### src/rtl/enc_pwm_pkg.sv
// enc_pwm_pkg: quadrature states, direction codes, decode helper
// shared by enc_pwm_channel and enc_pwm_array
package enc_pwm_pkg;

  localparam logic [1:0] Q00 = 2'b00;
  localparam logic [1:0] Q10 = 2'b10;
  localparam logic [1:0] Q11 = 2'b11;
  localparam logic [1:0] Q01 = 2'b01;

  typedef enum logic [1:0] {
    DIR_NONE,
    DIR_UP,
    DIR_DOWN,
    DIR_ERR
  } dir_t;

  // {A,B} history -> direction; A leading B counts up
  function automatic dir_t quad_decode(
    input logic [1:0] prev,
    input logic [1:0] cur
  );
    dir_t d;
    d = DIR_NONE;
    if (prev == cur) begin
      d = DIR_NONE;
    end else if ((prev ^ cur) == 2'b11) begin
      d = DIR_ERR;
    end else begin
      unique case (prev)
        Q00: d = (cur == Q10) ? DIR_UP : DIR_DOWN;
        Q10: d = (cur == Q11) ? DIR_UP : DIR_DOWN;
        Q11: d = (cur == Q01) ? DIR_UP : DIR_DOWN;
        Q01: d = (cur == Q00) ? DIR_UP : DIR_DOWN;
        default: d = DIR_NONE;
      endcase
    end
    return d;
  endfunction

endpackage

### src/rtl/enc_pwm_channel.sv
// enc_pwm_channel: one encoder->PWM lane (sync, x4 decode, duty, PWM, err)
// ports: clk/reset, enc_a/enc_b pins, prime, cnt, err_clr -> pwm, duty, err
import enc_pwm_pkg::*;

module enc_pwm_channel #(
  parameter int PWM_W       = 8,
  parameter int STEP        = 1,
  parameter int SYNC_STAGES = 2
) (
  input  logic             clk,
  input  logic             reset,
  input  logic             enc_a,
  input  logic             enc_b,
  input  logic             prime,
  input  logic [PWM_W-1:0] cnt,
  input  logic             err_clr,
  output logic             pwm,
  output logic [PWM_W-1:0] duty,
  output logic             err
);

  localparam logic [PWM_W:0] MAX_W  =
    {1'b0, {PWM_W{1'b1}}};
  localparam logic [PWM_W:0] STEP_W =
    (PWM_W+1)'(STEP);

  logic [SYNC_STAGES-1:0] sa;
  logic [SYNC_STAGES-1:0] sb;
  logic [1:0]             cur;
  logic [1:0]             prev_ab;
  logic [PWM_W-1:0]       shadow;
  logic [PWM_W-1:0]       eff;
  logic [PWM_W-1:0]       duty_nxt;
  logic [PWM_W:0]         up_sum;
  logic [PWM_W:0]         dn_diff;
  dir_t                   dir;

  assign cur = {sa[SYNC_STAGES-1], sb[SYNC_STAGES-1]};

  // period boundary takes the live duty so the new value
  // lines up with the first count of the period
  assign eff = (cnt == '0) ? duty : shadow;

  always_comb begin
    dir      = DIR_NONE;
    duty_nxt = duty;
    up_sum   = {1'b0, duty} + STEP_W;
    dn_diff  = {1'b0, duty} - STEP_W;
    if (!prime) begin
      dir = quad_decode(prev_ab, cur);
    end
    unique case (dir)
      DIR_UP: begin
        if (up_sum > MAX_W) duty_nxt = MAX_W[PWM_W-1:0];
        else duty_nxt = up_sum[PWM_W-1:0];
      end
      DIR_DOWN: begin
        // borrow out of the wide subtract means underflow
        if (dn_diff[PWM_W]) duty_nxt = '0;
        else duty_nxt = dn_diff[PWM_W-1:0];
      end
      default: duty_nxt = duty;
    endcase
  end

  always_ff @(posedge clk) begin
    if (!reset) begin
      sa      <= '0;
      sb      <= '0;
      prev_ab <= '0;
      duty    <= '0;
      shadow  <= '0;
      pwm     <= 1'b0;
      err     <= 1'b0;
    end else begin
      sa      <= {sa[SYNC_STAGES-2:0], enc_a};
      sb      <= {sb[SYNC_STAGES-2:0], enc_b};
      prev_ab <= cur;
      duty    <= duty_nxt;
      shadow  <= eff;
      pwm     <= (cnt < eff);
      err     <= (err & ~err_clr) | (dir == DIR_ERR);
    end
  end

endmodule

### src/rtl/enc_pwm_array.sv
// enc_pwm_array: N-channel quadrature encoder to PWM controller
// ports: clk, reset(n), enc_a/enc_b, err_clr -> pwm_out, duty_o, err_o
import enc_pwm_pkg::*;

module enc_pwm_array #(
  parameter int CHANNELS    = 3,
  parameter int PWM_W       = 8,
  parameter int STEP        = 1,
  parameter int SYNC_STAGES = 2
) (
  input  logic                      clk,
  input  logic                      reset,
  input  logic [CHANNELS-1:0]       enc_a,
  input  logic [CHANNELS-1:0]       enc_b,
  input  logic                      err_clr,
  output logic [CHANNELS-1:0]       pwm_out,
  output logic [CHANNELS*PWM_W-1:0] duty_o,
  output logic [CHANNELS-1:0]       err_o
);

  localparam int PCW = $clog2(SYNC_STAGES + 2);
  localparam logic [PCW-1:0] PRIME_INIT =
    PCW'(SYNC_STAGES + 1);
  localparam logic [PWM_W-1:0] CNT_LAST =
    {{(PWM_W-1){1'b1}}, 1'b0};

  logic [PCW-1:0]   prime_cnt;
  logic [PWM_W-1:0] cnt;
  logic             prime;

  assign prime = (prime_cnt != '0);

  always_ff @(posedge clk) begin
    if (!reset) begin
      cnt       <= '0;
      prime_cnt <= PRIME_INIT;
    end else begin
      cnt <= (cnt == CNT_LAST) ? '0 : cnt + 1'b1;
      if (prime) prime_cnt <= prime_cnt - 1'b1;
    end
  end

  for (genvar i = 0; i < CHANNELS; i++) begin : g_ch
    enc_pwm_channel #(
      .PWM_W      (PWM_W),
      .STEP       (STEP),
      .SYNC_STAGES(SYNC_STAGES)
    ) u_ch (
      .clk    (clk),
      .reset  (reset),
      .enc_a  (enc_a[i]),
      .enc_b  (enc_b[i]),
      .prime  (prime),
      .cnt    (cnt),
      .err_clr(err_clr),
      .pwm    (pwm_out[i]),
      .duty   (duty_o[i*PWM_W +: PWM_W]),
      .err    (err_o[i])
    );
  end

endmodule

### config.mk
export PLATFORM = asap7
export DESIGN_NAME = enc_pwm_array
export DESIGN_NICKNAME = d
export VERILOG_FILES = /design/src/rtl/enc_pwm_pkg.sv /design/src/rtl/enc_pwm_channel.sv /design/src/rtl/enc_pwm_array.sv
export SDC_FILE = /design/constraint.sdc
export NUM_CORES = 1
export LEC_CHECK = 0
export BUFFER_PORTS_ARGS = -buffer_cell BUFx2_ASAP7_75t_R
export CORE_UTILIZATION = 59
export CORNER = BC
export DETAILED_ROUTE_END_ITERATION = 7
export HOLD_SLACK_MARGIN = 15.0
export PLACE_DENSITY = 0.8
export REMOVE_ABC_BUFFERS = 1
export SYNTH_ARGS = -nofsm -noshare
export SYNTH_HDL_FRONTEND = slang
export SYNTH_SLANG_ARGS = --single-unit
### constraint.sdc
# times in ps, capacitances in fF
create_clock -name clk -period 285 [get_ports clk]
set_clock_uncertainty 5 [all_clocks]
set_input_delay 42.75 -clock clk [delete_from_list [all_inputs] [get_ports clk]]
set_output_delay 42.75 -clock clk [all_outputs]
set_load 1 [all_outputs]
==> metrics, run 1 <==
outcome=finished clean; Final Wtd Congestion=around 0.54; vias per cell=7.36; Initial DRT Pass Iterations=4; clk slew on worst S/H paths=roughly 19 ps; P&R area growth vs syn=7.03%; htree depth=3; die width=between 10 and 15 um; Main synth FF type=DFFHQNx1; Int Power=about 0.74 mW; max-cap viol count=0; non-filler cells in the finished layout=approximately 670; Via Count=around 4900; post-CTS setup buffer count=0; critical path peak fanout=27; routed len/inst=about 1.8 um; CTS buffer count=9; Req. time, crit path=roughly 330 ps; Worst-Margin Slew=a little over 90 ps; CTS tree=done; async set-or-reset flop fraction in the synthesized netlist=0%; Avg Inst Size Synth=approximately 0.13 sq um; FP Rows=40; area leader, netlist=DFFHQNx1; Max-slew headroom=71.4%; most common cell in the netlist=DFFHQNx1; number of global-route vias before repair=approximately 4600; Data arrival, critical path=approximately 270 ps; Placed Cells=approximately 640; Power Dens Cells=roughly 13000 nW/um^2; Iter 0 DRT Violations=136; RSZ-0062 raised after global routing=false; Setup Viol. Count Final=0; Netlist cell types=37; Tot GR Track Use=9.21%; register area share after synthesis=around 34%; first-pass GRT wire length=about 2.1 mm; DP Worst Slack=56.0 ps; share of layout cells above drive strength 1=a little over a third; number of port buffers=38; synth cell count leaders=DFFHQNx1 (82), INVx1 (54), AO21x1 (46); count of clock tree sinks=82; Fmax achieved=roughly 4500 MHz; Comb power frac=between 20% and 30%; pin count of the biggest net entering global routing=48; sw frac=a little over a quarter; WL final=1.23 mm; Startpoint Class=flip-flop; initial core utilization=between 60% and 70%; HPWL after DPL=about 890 um; final hold vios=0; FF+latch count, synth=approximately 80; clock network latency to the later pin of the worst-skew pair=~47 ps; post-route core utilization=between 60% and 70%; Final Max Slew Viols=0; Die Footprint=between 150 and 200 sq um; Leakage Power=about 51 nW; Hold WC Path Type=in -> reg; Synth top area share=about a third; Core ar.=between 100 and 150 sq um; Psw=roughly 0.26 mW; minimum clock period=approximately 220 ps; hold slack final=about 19 ps; synthesized area=approximately 71 sq um; power share of the clock group=between 30% and 40%; Peak supply drop=0.00594 V; synthesized instance count=about 560; Remaining DRCs=0; fill count=about 600; diodes inserted=0; final worst-path cycle share=between 70% and 80%; Warnings, synthesis=1; Clock Path Buffers=2; num ports=39; Reg power frac=48.1%; chip height=approximately 13 um; Nets=596; Remaining Overflow, GRT=0; crit path kind=reg -> reg; main area contributors after synthesis=DFFHQNx1 (34%), XNOR2x2 (5.9%), AO21x1 (5.7%); root buffer cell=BUFx4; Critical Path Sink Type=flip-flop; Setup WS post-layout=a little over 60 ps; antenna viol nets, final=0
-- critical path, stage by stage, from the launching register on --
cell and delay, ps:
DFFHQNx1 41, AND4x1 31, BUFx3 34, AO21x1 20, OA21x2 18, XNOR2x2 27
OR3x1 19, OA211x2 26
-- layout by cell type, fill, tap and decap left out, types with 3 or more instances in the layout --
cell type / instances
AO221x1: 11
MAJx2: 4
NAND2x1: 25
AO32x1: 8
AOI21x1: 23
OR2x2: 4
OR4x1: 9
AO22x1: 9
AND4x1: 8
BUFx2: 53
OR3x1: 16
NAND3x1: 4
BUFx12: 3
OA21x2: 30
INVx1: 54
AND3x1: 38
AOI211x1: 3
BUFx4: 9
XNOR2x2: 26
OA211x2: 13
OAI21x1: 5
XOR2x2: 10
DFFHQNx1: 82
AO21x1: 46
AND2x2: 44
NOR2x1: 25
BUFx3: 10
-- logic make-up (layout without fill, tap and decap cells) --
logic type               after synthesis  after routing  share of synthesized area [%]
XOR/XNOR                              38             38                           8.63
buffers and inverters                100            133                           9.29
adder cells (fa/ha/maj)                4              4                          0.740
flip-flops                            82             82                           33.7
AND/OR/NAND/NOR                      176            176                           22.7
AO/OA/AOI/OAI                        158            158                           24.9
-- power groups by stage --
stage / Combinational, mW / Sequential, mW / Clock, mW
after global placement: 0.201 / 0.500 / 0
final: 0.209 / 0.484 / 0.313
after global routing: 0.218 / 0.485 / 0.327
after floorplan: 0.172 / 0.501 / 0
after detailed placement: 0.204 / 0.500 / 0
after CTS: 0.209 / 0.484 / 0.316
-- final cells by class --
cell class,count,area (sq um),share of cell area [%]
multi-input cells,376,40.4,53.3
flip-flops and latches,82,23.9,31.5
repair buffers,64,4.96,6.53
inverters,54,2.36,3.11
well taps,80,2.33,3.07
clock buffers,15,1.92,2.53
-- path summary, 6_finish.rpt --
check | startpoint | to | slack (ps) | cells after the start
max | cnt[1] | g_ch[1].u_ch.pwm | 60 | 7
min reg2reg | g_ch[0].u_ch.sa[0] | g_ch[0].u_ch.sa[1] | 28 | 1
max reg2reg | cnt[1] | g_ch[1].u_ch.pwm | 60 | 7
min | reset | prime_cnt[1] | 19 | 3
-- what timing repair did --
item	in CTS	in global routing
resized for setup	0	0
hold buffers	14	0
hold endpoints to repair	11	0
-- flip-flops by register name, indices dropped and copies added (netlist names) --
| signal | cells |
|---|---|
| g_ch.u_ch.duty | 24 |
| g_ch.u_ch.sb | 6 |
| g_ch.u_ch.pwm | 3 |
| g_ch.u_ch.prev_ab | 6 |
| prime_cnt | 2 |
| cnt | 8 |
| g_ch.u_ch.sa | 6 |
| g_ch.u_ch.shadow | 24 |
| g_ch.u_ch.err | 3 |
-- metal layers --
metal / part of all wire, % / routed length (um) / GRT usage, %
M6: 0 / 0 / 0
M5: 2.3 / 28 / 2.62
M7: 0 / 0 / 0
M4: 8.3 / 102 / 2.06
M3: 51 / 630 / 19.2
M2: 38 / 472 / 20.9
-- through the flow --
stage	area, sq um	setup TNS [ps]	total power [mW]
after floorplan	66.7	-33.7	0.673
after global routing	75.9	0	1.03
after global placement	73.0	0	0.701
after detailed placement	73.0	0	0.704
after CTS	75.9	0	1.01
final	75.9	0	1.01
Power figures use the tool's default switching activity.
==> inputs of run 2 (changes only) <==
==> constraint.sdc (replaced) <==
# times in ps, capacitances in fF
create_clock -name clk -period 230 [get_ports clk]
set_clock_uncertainty 5 [all_clocks]
set_input_delay 34.5 -clock clk [delete_from_list [all_inputs] [get_ports clk]]
set_output_delay 34.5 -clock clk [all_outputs]
set_load 1 [all_outputs]
==> run 2 against run 1 <==
Utilization grew 1.8 points. Sequential cell count is the same. Register-to-register slack lost 44 ps. Setup slack lost 44 ps. Routed wire length grew 4.5%. Clock power grew 6%. Worst hold slack gained 2.7 ps. Maximum frequency grew 5.0%. Cell count grew 4.6%. Critical path depth is the same. Highest routed layer unchanged.
==> metrics, run 2 (synthesis results as in run 1) <==
Iter 0 DRT Violations=115 (was 136); P&R area growth vs syn=10.0% (was 7.03%); R2R Setup Slk=16 ps (was 60 ps); minimum clock period=214 ps (was 225 ps); Tot GR Track Use=9.67% (was 9.21%); post-CTS setup buffer count=0 (unchanged); Remaining Overflow, GRT=0 (unchanged); Int Power=0.872 mW (was 0.744 mW); Finished Cell Area=78.1 sq um (was 75.9 sq um); htree depth=3 (unchanged); vias per cell=7.21 (was 7.36); RSZ-0062 raised after global routing=false (unchanged); Top Layer Used=M5 (unchanged); reg-to-reg critical path startpoint=cnt[1] (unchanged); M3 routed wirelength=651 um (was 630 um); Max-slew headroom=79.9% (was 71.4%); die width=13.0 um (unchanged); final hold vios=0 (unchanged); post-CTS resize count=0 (unchanged); clk slew on worst S/H paths=19 ps (about the same); DP Worst Slack=15.1 ps (was 56.0 ps); outcome=finished clean (unchanged); Power Dens Cells=15400 nW/um^2 (was 13300 nW/um^2); Peak supply drop=0.00723 V (was 0.00594 V); clock network latency to the later pin of the worst-skew pair=48 ps (was 47 ps); power share of the clock group=27.6% (was 31.1%); Psw=0.331 mW (was 0.262 mW); Final Power=1.20 mW (was 1.01 mW); final worst-path cycle share=93.0% (was 78.8%); commonest non-fill, non-tap cell in the layout=DFFHQNx1 (unchanged); Reg power frac=49.7% (was 48.1%); chip height=13.0 um (unchanged); Nets=626 (was 596); most frequent cells in the layout=DFFHQNx1 (82), BUFx2 (61), INVx1 (54) (was DFFHQNx1 (82), INVx1 (54), BUFx2 (53)); share of layout cells above drive strength 1=39.7% (was 36.5%); Fmax achieved=4670 MHz (was 4450 MHz); Core ar.=118 sq um (unchanged); number of port buffers=38 (unchanged); Final Wtd Congestion=0.563 (was 0.544); critical path peak fanout=18 (was 27); Startpoint Class=flip-flop (unchanged); root buffer cell=BUFx4 (unchanged); reg-to-reg endpoint=g_ch[2].u_ch.pwm (was g_ch[1].u_ch.pwm); non-filler cells in the finished layout=702 (was 671); WL final=1.29 mm (was 1.23 mm); Data arrival, critical path=247 ps (was 265 ps); max-cap viol count=0 (unchanged); Die Footprint=168 sq um (unchanged); Placed Cells=665 (was 642); Hold Startpoint=reset (unchanged); Setup Viol. Count Final=0 (unchanged); Critical Path Sink Type=flip-flop (unchanged); pin count of the biggest net entering global routing=20 (was 48); diodes inserted=0 (unchanged); routed len/inst=1.83 um (was 1.84 um); Hold WC Path Type=in -> reg (unchanged); Via Count=5058 (was 4936); placed inst area=74.9 sq um (was 73.0 sq um); Leakage Power=53.9 nW (was 51.1 nW); M2 Wirelength=483 um (was 472 um); hold slack final=21.9 ps (was 19.1 ps); M4 WL=121 um (was 102 um); sw frac=27.5% (was 26.1%); FP Rows=40 (unchanged); CTS tree=done (unchanged); HPWL after DPL=959 um (was 889 um); count of clock tree sinks=82 (unchanged); R2R cell count=7 (unchanged); Worst Hold Endpoint=prime_cnt[1] (unchanged); crit path kind=reg -> reg (unchanged); antenna viol nets, final=0 (unchanged); Remaining DRCs=0 (unchanged); Setup WS post-layout=16.1 ps (was 60.3 ps); Initial DRT Pass Iterations=4 (unchanged); number of global-route vias before repair=4774 (was 4593); initial core utilization=60.2% (unchanged); Hold Path Stages=3 (unchanged); CTS buffer count=9 (unchanged); first-pass GRT wire length=2.15 mm (was 2.06 mm); Largest regs=g_ch.u_ch.duty: 24 flops, g_ch.u_ch.shadow: 24 flops, cnt: 8 flops (unchanged); Final Max Slew Viols=0 (unchanged); Req. time, crit path=263 ps (was 326 ps); Worst-Margin Slew=64.3 ps (was 91.6 ps); num ports=39 (unchanged); Comb power frac=22.7% (was 20.8%); Clock Path Buffers=2 (unchanged)
-- run 2: cell count changes in the layout (fill, tap and decap cells not counted) --
cell    change
BUFx4f      +2
INVx3       +1
BUFx12      -3
BUFx3      +24
BUFx2       +8
BUFx6f      -1
-- run 2: worst max-delay path: stages (launching register included) --
cell      delay (ps)
DFFHQNx1          41
AND4x1            38
BUFx3             31
AND3x1            23
AOI21x1           11
XNOR2x1           19
AO22x1            22
AOI221x1          11
-- run 2: cell type report --
type / instances / area [sq um]
Sequential cell: 82 / 23.9
Clock inverter: 1 / 0.0729
Clock buffer: 15 / 1.53
Tap cell: 80 / 2.33
Inverter: 54 / 2.36
Fill cell: 636 / 39.7
Timing Repair Buffer: 94 / 7.42
Multi-Input combinational cell: 376 / 40.4
-- run 2: layer usage --
| layer | GRT usage [%] | up-vias |
|---|---|---|
| M3 | 20.2 | 301 |
| M1 | - | 2027 |
| M7 | 0 | - |
| M6 | 0 | 0 |
| M4 | 2.32 | 35 |
| M5 | 2.97 | 0 |
| M2 | 21.6 | 2695 |
-- run 2: power by group through the flow --
stage / Sequential, mW / Combinational [mW] / Clock, mW
after detailed placement: 0.618 / 0.264 / 0
after global routing: 0.599 / 0.284 / 0.349
after floorplan: 0.621 / 0.213 / 0
final: 0.598 / 0.273 / 0.332
after CTS: 0.598 / 0.272 / 0.335
after global placement: 0.617 / 0.261 / 0
-- run 2: worst max path at each step --
stage                start               end  slack, ps  cells after the start
floorplan           cnt[1]  g_ch[1].u_ch.pwm        -79                      6
global placement    cnt[2]  g_ch[2].u_ch.pwm         17                      7
detailed placement  cnt[1]  g_ch[2].u_ch.pwm         15                      7
CTS                 cnt[1]  g_ch[2].u_ch.pwm         17                      7
global route        cnt[1]  g_ch[2].u_ch.pwm         10                      7
finish              cnt[1]  g_ch[2].u_ch.pwm         16                      7
-- run 2: through the flow --
| step | utilization, % | setup TNS (ps) |
|---|---|---|
| after detailed placement | 63.6 | 0 |
| after global placement | 63.6 | 0 |
| after floorplan | - | -675 |
| after global routing | 66.3 | 0 |
| after CTS | 66.3 | 0 |
| final | 66.3 | 0 |
-- run 2: timing repair --
action / 4_1_cts / 5_1_grt
setup endpoints to repair: 0 / 0
hold buffers: 21 / 0
hold endpoints to repair: 10 / 0
==> inputs of run 3 (changes only) <==
--- a/config.mk
+++ b/config.mk
@@ -11,7 +11,7 @@
 export DETAILED_ROUTE_END_ITERATION = 7
 export HOLD_SLACK_MARGIN = 15.0
 export PLACE_DENSITY = 0.8
-export REMOVE_ABC_BUFFERS = 1
+export SKIP_CTS_REPAIR_TIMING = 1
 export SYNTH_ARGS = -nofsm -noshare
 export SYNTH_HDL_FRONTEND = slang
 export SYNTH_SLANG_ARGS = --single-unit
==> run 3 against run 2 <==
Non-clock buffer count shrank 1. Sequential cell count did not move. Sequential share of layout area shrank 0.38 points. Die area did not move. First-iteration DRC count down 5.2%. Setup slack got worse by 0.67 ps. Maximum frequency decreased by 0.31%. Design area grew 1.3%. Cell count is 0.14% lower. Largest cell class unchanged.
==> metrics, run 3 (synthesis results as in run 1) <==
critical path peak fanout=14 (was 18); routed len/inst=1.90 um (was 1.83 um); Nets=625 (was 626); R2R cell count=7 (unchanged); initial core utilization=60.2% (unchanged); Remaining Overflow, GRT=0 (unchanged); htree depth=3 (unchanged); clk slew on worst S/H paths=22 ps (was 19 ps); Req. time, crit path=272 ps (was 263 ps); Iter 0 DRT Violations=109 (was 115); Via Count=5091 (was 5058); reg-to-reg endpoint=g_ch[0].u_ch.pwm (was g_ch[2].u_ch.pwm); Core ar.=118 sq um (unchanged); Final Wtd Congestion=0.580 (was 0.563); CP max stage delay=41 ps (about the same); FP Rows=40 (unchanged); clock network latency to the later pin of the worst-skew pair=49 ps (was 48 ps); Peak supply drop=0.0111 V (was 0.00723 V); most frequent cells in the layout=DFFHQNx1 (82), BUFx2 (58), INVx1 (54) (was DFFHQNx1 (82), BUFx2 (61), INVx1 (54)); Tot GR Track Use=9.72% (was 9.67%); antenna viol nets, final=0 (unchanged); Remaining DRCs=0 (unchanged); diodes inserted=0 (unchanged); num ports=39 (unchanged); commonest non-fill, non-tap cell in the layout=DFFHQNx1 (unchanged); reg-to-reg critical path startpoint=cnt[3] (was cnt[1]); Hold Path Stages=5 (was 3); Worst-Margin Slew=68.0 ps (was 64.3 ps); chip height=13.0 um (unchanged); Hold WC Path Type=in -> reg (unchanged); WL final=1.33 mm (was 1.29 mm); Power Dens Cells=17300 nW/um^2 (was 15400 nW/um^2); root buffer cell=BUFx4 (unchanged); Critical Path Sink Type=flip-flop (unchanged); Leakage Power=55.3 nW (was 53.9 nW); Data arrival, critical path=256 ps (was 247 ps); Die Footprint=168 sq um (unchanged); Hold Startpoint=err_clr (was reset); CTS buffer count=9 (unchanged); Largest regs=g_ch.u_ch.duty: 24 flops, g_ch.u_ch.shadow: 24 flops, cnt: 8 flops (unchanged); Fmax achieved=4660 MHz (was 4670 MHz); final hold vios=0 (unchanged); P&R area growth vs syn=11.4% (was 10.0%); final worst-path cycle share=93.3% (was 93.0%); Worst Hold Endpoint=g_ch[2].u_ch.err (was prime_cnt[1]); RSZ-0062 raised after global routing=false (unchanged); pin count of the biggest net entering global routing=26 (was 20); vias per cell=7.26 (was 7.21); Setup Viol. Count Final=0 (unchanged); HPWL after DPL=974 um (was 959 um); CP cell instances=AND4x1 -> NAND2x2 -> BUFx6f -> AO221x1 -> AO22x1 -> AO21x1 -> AO21x2 (was AND4x1 -> BUFx3 -> AND3x1 -> AOI21x1 -> XNOR2x1 -> AO22x1 -> AOI221x1); R2R Setup Slk=15 ps (was 16 ps); max-cap viol count=0 (unchanged); Max-slew headroom=78.8% (was 79.9%); Clock Path Buffers=2 (unchanged); crit path kind=reg -> reg (unchanged); Sum Neg Setup Slack=0 ps (unchanged); Initial DRT Pass Iterations=3 (was 4); Post-Synthesis Net Count=567; CP max stage cell=DFFHQNx1 (unchanged); share of layout cells above drive strength 1=39.6% (was 39.7%); Final Max Slew Viols=0 (unchanged); Startpoint Class=flip-flop (unchanged); die width=13.0 um (unchanged); count of clock tree sinks=82 (unchanged); CTS tree=done (unchanged); number of port buffers=38 (unchanged); minimum clock period=215 ps (was 214 ps); number of global-route vias before repair=4642 (was 4774); post-route core utilization=67.1% (was 66.3%); outcome=finished clean (unchanged); first-pass GRT wire length=2.14 mm (was 2.15 mm)
-- run 3: layout make-up --
type / instances / area (sq um)
Sequential cell: 82 / 23.9
Tap cell: 80 / 2.33
Fill cell: 590 / 38.8
Multi-Input combinational cell: 376 / 40.4
Timing Repair Buffer: 93 / 7.35
Inverter: 54 / 2.36
Clock buffer: 14 / 2.46
Clock inverter: 2 / 0.190
-- run 3: stage by stage --
stage,cell area [sq um],std cells,power (mW),setup slack (ps),hold WS (ps)
2_1_floorplan,70.9,558,0.860,7.92,27.8
3_3_place_gp,74.9,665,0.877,17.2,28.0
3_5_place_dp,74.9,665,0.880,13.4,28.5
4_1_cts,77.6,681,1.36,16.3,-11.6
5_1_grt,79.1,701,1.40,8.23,17.8
6_report,79.1,701,1.36,15.4,18.5
-- run 3: power by group --
part,leakage [nW],switching [mW],total (mW),internal [mW]
Clock,2.38,0.203,0.496,0.293
Combinational,39.6,0.126,0.271,0.145
Sequential,13.3,0.0227,0.598,0.575
-- run 3: worst max-delay path by stage --
stage	from	endpoint	slack [ps]	cells after the start
detailed placement	cnt[3]	g_ch[2].u_ch.pwm	13	7
global placement	cnt[6]	g_ch[2].u_ch.pwm	17	7
finish	cnt[3]	g_ch[0].u_ch.pwm	15	7
floorplan	cnt[2]	g_ch[1].u_ch.pwm	8	9
global route	cnt[5]	g_ch[2].u_ch.pwm	8	7
CTS	cnt[3]	g_ch[0].u_ch.pwm	16	7
-- run 3: worst max-delay path: cells and delay by family, from the launching register on --
kind / cells / cell delay [ps]
simple gates: 2 / 62
flops: 1 / 41
compound gates: 4 / 74
buf+inv: 1 / 25
-- run 3: layer usage --
metal | vias up | wire, um | global-route usage (%)
M6 | 0 | 0 | 0
M4 | 32 | 116 | 2.58
M3 | 271 | 692 | 20.1
M5 | 0 | 27 | 2.55
M1 | 2026 | - | -
M7 | - | 0 | 0
M2 | 2762 | 494 | 22.1
